### src/rtl/fifo_flex.sv
`default_nettype none
// ============================================================================
//  Module   : fifo_flex
//  Brief    : Single-clock FIFO with arbitrary depth, selectable registered or
//             first-word-fall-through read, almost-full/almost-empty flags,
//             occupancy count, synchronous flush and sticky error flags.
//  Revision : 1.0 - initial release
// ============================================================================
module fifo_flex #(
    parameter int ADDR_WIDTH    = 9,
    parameter int DATA_WIDTH    = 128,
    parameter int DEPTH         = 11,
    parameter int FWFT          = 0,
    parameter int AFULL_THRESH  = DEPTH - 2,
    parameter int AEMPTY_THRESH = 2
) (
    input  logic                  clk,
    input  logic                  reset,
    input  logic                  fifo_flush,
    input  logic                  fifo_write_e,
    input  logic [DATA_WIDTH-1:0] fifo_wdata,
    input  logic                  fifo_read_e,
    output logic [DATA_WIDTH-1:0] fifo_rdata,
    output logic                  fifo_full,
    output logic                  fifo_empty,
    output logic                  fifo_afull,
    output logic                  fifo_aempty,
    output logic [ADDR_WIDTH:0]   fifo_level,
    output logic                  fifo_ready,
    output logic                  fifo_overflow,
    output logic                  fifo_underflow
);

    // Pointers only need to span the real storage, not the full address space
    localparam int                    c_PTR_W      = (DEPTH > 1) ? $clog2(DEPTH) : 1;
    localparam logic [c_PTR_W-1:0]    c_PTR_LAST   = c_PTR_W'(DEPTH - 1);
    localparam logic [c_PTR_W-1:0]    c_PTR_ONE    = c_PTR_W'(1);
    localparam logic [ADDR_WIDTH:0]   c_LVL_ONE    = (ADDR_WIDTH+1)'(1);
    localparam logic [ADDR_WIDTH:0]   c_LVL_FULL   = (ADDR_WIDTH+1)'(DEPTH);
    localparam logic [ADDR_WIDTH:0]   c_LVL_AFULL  = (ADDR_WIDTH+1)'(AFULL_THRESH);
    localparam logic [ADDR_WIDTH:0]   c_LVL_AEMPTY = (ADDR_WIDTH+1)'(AEMPTY_THRESH);

    if ((DEPTH > (1 << ADDR_WIDTH)) || (DEPTH < 2)) begin : g_bad_depth
        $error("fifo_flex: DEPTH must lie in 2..2**ADDR_WIDTH");
    end

    logic [DATA_WIDTH-1:0] r_mem [0:DEPTH-1];
    logic [c_PTR_W-1:0]    r_wptr;
    logic [c_PTR_W-1:0]    r_rptr;
    logic [ADDR_WIDTH:0]   r_level;
    logic [ADDR_WIDTH:0]   w_level_nxt;
    logic                  r_ready;
    logic                  r_overflow;
    logic                  r_underflow;
    logic                  r_full;
    logic                  r_afull;
    logic                  r_aempty;

    logic                  w_flush;
    logic                  w_cmd_ok;
    logic                  w_can_read;
    logic                  w_rd_acc;
    logic                  w_wr_acc;
    logic                  w_ram_pop;
    logic [DATA_WIDTH-1:0] w_ram_q;

    function automatic logic [c_PTR_W-1:0] ptr_inc(input logic [c_PTR_W-1:0] p);
        return (p == c_PTR_LAST) ? '0 : p + c_PTR_ONE;
    endfunction

    // Flush and commands are only honoured once the block reports ready;
    // a flush swallows any read or write issued alongside it.
    assign w_flush  = r_ready & fifo_flush & ~reset;
    assign w_cmd_ok = r_ready & ~fifo_flush & ~reset;
    assign w_rd_acc = w_cmd_ok & fifo_read_e & w_can_read;
    assign w_wr_acc = w_cmd_ok & fifo_write_e & (~r_full | w_rd_acc);
    assign w_ram_q  = r_mem[r_rptr];

    // Next occupancy; reset and flush both return it to zero
    always_comb begin
        w_level_nxt = r_level;
        if (reset || w_flush) begin
            w_level_nxt = '0;
        end else if (w_wr_acc && !w_rd_acc) begin
            w_level_nxt = r_level + c_LVL_ONE;
        end else if (!w_wr_acc && w_rd_acc) begin
            w_level_nxt = r_level - c_LVL_ONE;
        end
    end

    // Storage write port; contents survive reset and flush
    always_ff @(posedge clk) begin
        if (w_wr_acc) begin
            r_mem[r_wptr] <= fifo_wdata;
        end
    end

    // Pointers, ready handshake and sticky error flags
    always_ff @(posedge clk) begin
        if (reset) begin
            r_wptr      <= '0;
            r_rptr      <= '0;
            r_ready     <= 1'b0;
            r_overflow  <= 1'b0;
            r_underflow <= 1'b0;
        end else if (w_flush) begin
            r_wptr      <= '0;
            r_rptr      <= '0;
            r_ready     <= 1'b0;
            r_overflow  <= 1'b0;
            r_underflow <= 1'b0;
        end else begin
            r_ready <= 1'b1;
            if (w_wr_acc) begin
                r_wptr <= ptr_inc(r_wptr);
            end
            if (w_ram_pop) begin
                r_rptr <= ptr_inc(r_rptr);
            end
            if (w_cmd_ok && fifo_write_e && !w_wr_acc) begin
                r_overflow <= 1'b1;
            end
            if (w_cmd_ok && fifo_read_e && !w_can_read) begin
                r_underflow <= 1'b1;
            end
        end
    end

    // Level and threshold flags come from the same next-state value so they stay coherent
    always_ff @(posedge clk) begin
        r_level  <= w_level_nxt;
        r_full   <= (w_level_nxt == c_LVL_FULL);
        r_afull  <= (w_level_nxt >= c_LVL_AFULL);
        r_aempty <= (w_level_nxt <= c_LVL_AEMPTY);
    end

    if (FWFT == 0) begin : g_reg_read
        logic [DATA_WIDTH-1:0] r_rdata;
        logic                  r_lvl_zero;

        assign w_can_read = (r_level != '0);
        assign w_ram_pop  = w_rd_acc;

        // Popped word lands in the output register on the accepting edge
        always_ff @(posedge clk) begin
            if (reset) begin
                r_rdata <= '0;
            end else if (w_rd_acc) begin
                r_rdata <= w_ram_q;
            end
        end

        // Empty tracks the stored count directly in this mode
        always_ff @(posedge clk) begin
            r_lvl_zero <= (w_level_nxt == '0);
        end

        assign fifo_rdata = r_rdata;
        assign fifo_empty = r_lvl_zero;
    end else begin : g_fwft_read
        // Two-stage prefetch: stage A captures the RAM head, stage B is the
        // displayed word. Keeping A full lets back-to-back pops run bubble-free.
        logic [DATA_WIDTH-1:0] r_a_data;
        logic [DATA_WIDTH-1:0] r_b_data;
        logic                  r_a_valid;
        logic                  r_b_valid;
        logic                  w_b_load;
        logic                  w_a_take;
        logic [ADDR_WIDTH:0]   w_ram_cnt;

        assign w_can_read = r_b_valid;
        assign w_b_load   = ~r_b_valid | w_rd_acc;
        assign w_a_take   = ~r_a_valid | w_b_load;
        assign w_ram_cnt  = r_level - {{ADDR_WIDTH{1'b0}}, r_a_valid}
                                    - {{ADDR_WIDTH{1'b0}}, r_b_valid};
        assign w_ram_pop  = w_a_take & (w_ram_cnt != '0) & ~reset & ~w_flush;

        // Advance the prefetch pipeline whenever a stage frees up
        always_ff @(posedge clk) begin
            if (reset) begin
                r_a_valid <= 1'b0;
                r_b_valid <= 1'b0;
                r_a_data  <= '0;
                r_b_data  <= '0;
            end else if (w_flush) begin
                r_a_valid <= 1'b0;
                r_b_valid <= 1'b0;
            end else begin
                if (w_b_load) begin
                    r_b_valid <= r_a_valid;
                    if (r_a_valid) begin
                        r_b_data <= r_a_data;
                    end
                end
                if (w_a_take) begin
                    r_a_valid <= w_ram_pop;
                    if (w_ram_pop) begin
                        r_a_data <= w_ram_q;
                    end
                end
            end
        end

        assign fifo_rdata = r_b_data;
        assign fifo_empty = ~r_b_valid;
    end

    assign fifo_full      = r_full;
    assign fifo_afull     = r_afull;
    assign fifo_aempty    = r_aempty;
    assign fifo_level     = r_level;
    assign fifo_ready     = r_ready;
    assign fifo_overflow  = r_overflow;
    assign fifo_underflow = r_underflow;

endmodule
`default_nettype wire

### config.mk
export PLATFORM = ihp-sg13g2
export DESIGN_NAME = fifo_flex
export DESIGN_NICKNAME = d
export VERILOG_FILES = /design/src/rtl/fifo_flex.sv
export SDC_FILE = /design/constraint.sdc
export NUM_CORES = 2
export LEC_CHECK = 0
export ABC_AREA = 1
export BUFFER_PORTS_ARGS = -buffer_cell sg13g2_buf_2
export CELL_PAD_IN_SITES_DETAIL_PLACEMENT = 1
export CELL_PAD_IN_SITES_GLOBAL_PLACEMENT = 1
export CORE_MARGIN = 20
export CORE_UTILIZATION = 50
export DETAILED_ROUTE_END_ITERATION = 8
export HOLD_SLACK_MARGIN = 0.02
export MAX_ROUTING_LAYER = Metal4
export PLACE_DENSITY_LB_ADDON = 0.1
export SLEW_MARGIN = 10
export SYNTH_ARGS = -nofsm -noshare
export SYNTH_HDL_FRONTEND = slang
export SYNTH_SLANG_ARGS = --single-unit
### constraint.sdc
create_clock -name clk -period 1.55 [get_ports clk]
set_input_delay 0.0775 -clock clk [delete_from_list [all_inputs] [get_ports clk]]
set_output_delay 0.0775 -clock clk [all_outputs]
set_load 0.02 [all_outputs]
==> summary.txt <==
Final layout
  • P&R area growth vs syn: 38.2%
  • Post-route cell area: 181000 um^2
  • Area of the multi-input gates: 45800 um^2
  • Fillers: between 15k and 20k
  • Post-Layout Cell Count: 10.5k
  • Sequential Area: around 76000 um^2
  • Nets: around 11k
  • Share of cells above drive strength 1: 16.4%
  • Ant. Diodes: 0

Critical path
  • Critical R2R Launch: fifo_ready
  • Reg2reg setup slack: -0.22 ns
  • Crit path DAT: 2.06 ns
  • Crit Path Max Fanout: 7
  • Crit start category: flop
  • Worst Setup SP: fifo_ready
  • Worst r2r dst: r_mem[0][123]
  • Path depth of the worst reg2reg path: 12
  • Crit end category: flop
  • Worst setup path end: r_mem[0][123]
  • Critical path type: flop to flop
  • Critical path required time: 1.84 ns

Routing
  • Residual DRC count: 0
  • Via density: 6.13
  • Vias: ~65k
  • ANT nets after route: 0
  • Drt first pass iters: 5
  • Initial DRC Count: 4354
  • Drt wl/cell: around 34 um
  • Post-Route WL: 358 mm

Place
  • # port buffers: 277
  • Post-DP HPWL: approximately 240 mm
  • DP Area: 153000 um^2
  • Placed Cells: 10.0k
  • Placer Congestion: 0.595

CTS
  • CTS sink cnt: 1561
  • Root Buffer: buf_16
  • Clock-pin slew on the worst setup and hold paths: ~0.03 ns
  • CTS tree: done
  • Total CTS buffers: 245
  • Worst skew pair latency: 0.45 ns
  • Clk buf depth: 4
  • Max H-tree Level: 5

Status
  • Failing checks: max-fanout violations, negative setup slack
  • Status: finished, violations left

STA
  • Slack of the critical path: -0.220 ns
  • RSZ-0062 raised after global routing: true
  • Fmax: 0.565 GHz
  • Final Hold Fails: 0
  • Minimum clock period: 1.77 ns
  • Worst Hold Slack: ~0.2 ns
  • Post-Route Skew: between 0.02 and 0.025 ns
  • Max-fanout violation count: 1
  • Slew HR: 87.3%
  • Setup Viol. Count Final: 1240
  • Final worst-path cycle share: 114%
  • Final Slew Violations: 0
  • Worst-Margin Slew: 0.319 ns

Worst hold path
  • Hold Crit Class: primary input to flop

Global routing
  • GRT Resource Usage Total: 19.6%
  • Remaining global-route overflow: 0
  • First-pass GRT wire length: a little over 500 mm
  • Vias in the first global route: 66.9k
  • Largest net degree at the start of global routing: 17
  • Initial antenna violation count: 1

Run
  • Max-cap violations: 0

Logic synthesis
  • Register bit count reported by yosys: 1561
  • Sequential area share after synthesis: 58.4%
  • Synth Instances: 7587
  • Cell Area, Synth: 131000 um^2
  • Synth unique cells: 31
  • Post-synth top area share: approximately three fifths
  • YS warnings: 1
  • Cell taking the most area after synthesis: dfrbpq_1
  • Post-Syn Area per Cell: 17.2 um^2
  • Top cells by area, synth: dfrbpq_1, o21ai_1, nand2_1, nand3_1, nand2b_1

Power and ir drop
  • Power Density: 534 nW/um^2
  • Max IR drop VDD: about 13 mV
  • Leak pwr: 5230 nW
  • Pwr Total: approximately 97 mW

Die
  • Die footprint: 304000 um^2
  • # rows: 134
  • Die Y: 552 um
  • Number of tapcells: 0
  • Starting Density: between 50% and 60%
  • Core box area: 259000 um^2
  • I/O Pins: between 200 and 300
  • Die width: about 550 um
-- registers in the layout, indices dropped and copies added, names as in the netlist --
register,count
fifo_afull,1
fifo_full,1
fifo_overflow,1
fifo_ready,1
fifo_aempty,1
fifo_underflow,1
r_wptr,4
r_mem,1408
fifo_rdata,128
fifo_empty,1
fifo_level,10
r_rptr,4
-- metrics by stage --
| step | util, % | worst slack, ns | setup TNS [ns] |
|---|---|---|---|
| 6_report | 69.8 | -0.220 | -101.18 |
| 5_1_grt | 69.8 | -0.349 | -300.76 |
| 4_1_cts | 68.6 | -0.136 | -71.75 |
| 3_5_place_dp | 59.0 | -0.283 | -86.97 |
| 3_3_place_gp | 59.0 | -0.0911 | -22.43 |
| 2_1_floorplan | - | 0.141 | 0 |
-- critical path: stages (launching register included) --
cell	delay, ns
dfrbpq_2	0.19
nand2_2	0.07
buf_1	0.08
nor3_2	0.11
nand2_2	0.24
nor3_2	0.16
buf_2	0.12
nand2_2	0.09
buf_8	0.11
buf_16	0.08
buf_16	0.08
buf_2	0.11
o21ai_1	0.17
-- metal layers --
metal   vias up  GRT usage (%)  routed length [um]
Metal5        -              -                   0
Metal4        0          0.522               16400
Metal3     1894           20.6              140000
Metal2    31500           37.3              202000
Metal1    31400              -                   -
-- synthesized netlist by cell type, drive strengths merged --
cell / count
a22oi: 107
xor2: 1
nand4: 5
tiehi: 1
mux2: 85
nand3b: 1
nand2b: 530
inv: 217
a221oi: 139
dfrbpq: 1561
nand3: 634
nor3: 16
nor2: 28
a21o: 1
a21oi: 339
o21ai: 1560
nor4: 1
xnor2: 1
nand2: 1590
buf: 754
nor2b: 16
-- cell usage in the layout, fill, tap and decap left out, types with 288 or more instances in the layout --
master	n
nand2_2	288
o21ai_1	1560
dfrbpq_1	1557
a21oi_1	337
nand3_1	634
nand2b_1	529
buf_1	610
buf_16	616
tiehi	1561
buf_2	449
nand2_1	1302
-- power by group --
part,internal (mW),switching (mW)
logic,1.50,2.57
clock network,23.5,12.7
registers,56.0,0.433
-- cells by family (layout without fill, tap and decap cells) --
logic type / count (synthesis) / count (layout) / share of synthesized area (%)
buffers and inverters: 971 / 2373 / 7.33
multiplexers: 85 / 85 / 1.18
AO/OA/AOI/OAI: 2146 / 2146 / 15.6
XOR/XNOR: 2 / 2 / 0.0222
other: 1 / 1561 / 0.00555
flip-flops: 1561 / 1561 / 58.4
AND/OR/NAND/NOR: 2821 / 2821 / 17.4
-- worst min-delay path by stage --
stage                          from             end  slack, ns  cells past startpoint
floorplan           fifo_wdata[127]   r_mem[0][127]       0.20                      2
global placement       r_mem[5][21]    r_mem[5][21]       0.27                      2
detailed placement    r_mem[4][110]   r_mem[4][110]       0.28                      2
CTS                      fifo_flush  fifo_rdata[36]       0.08                      7
global route          fifo_wdata[6]    r_mem[10][6]       0.13                      4
finish                   fifo_flush  fifo_rdata[36]       0.21                      7
-- layout make-up --
type | count | area share (%)
repair buffers | 1905 | 19.1
clock buffers | 250 | 6.27
flip-flops and latches | 1561 | 42.3
multi-input cells | 5054 | 25.3
clock inverters | 1 | 0.00301
tie cells | 1561 | 6.27
inverters | 217 | 0.670
-- timing repair --
action | 4_1_cts | 5_1_grt
hold buffers | 134 | 0
setup buffers | 118 | 58
resized for setup | 901 | 304
gates cloned | 0 | 0
hold endpoints to repair | 850 | 0
endpoints found under the setup margin | 1325 | 1528
pin swaps | 28 | 12
No activity file was read; power rests on OpenSTA's default activity.
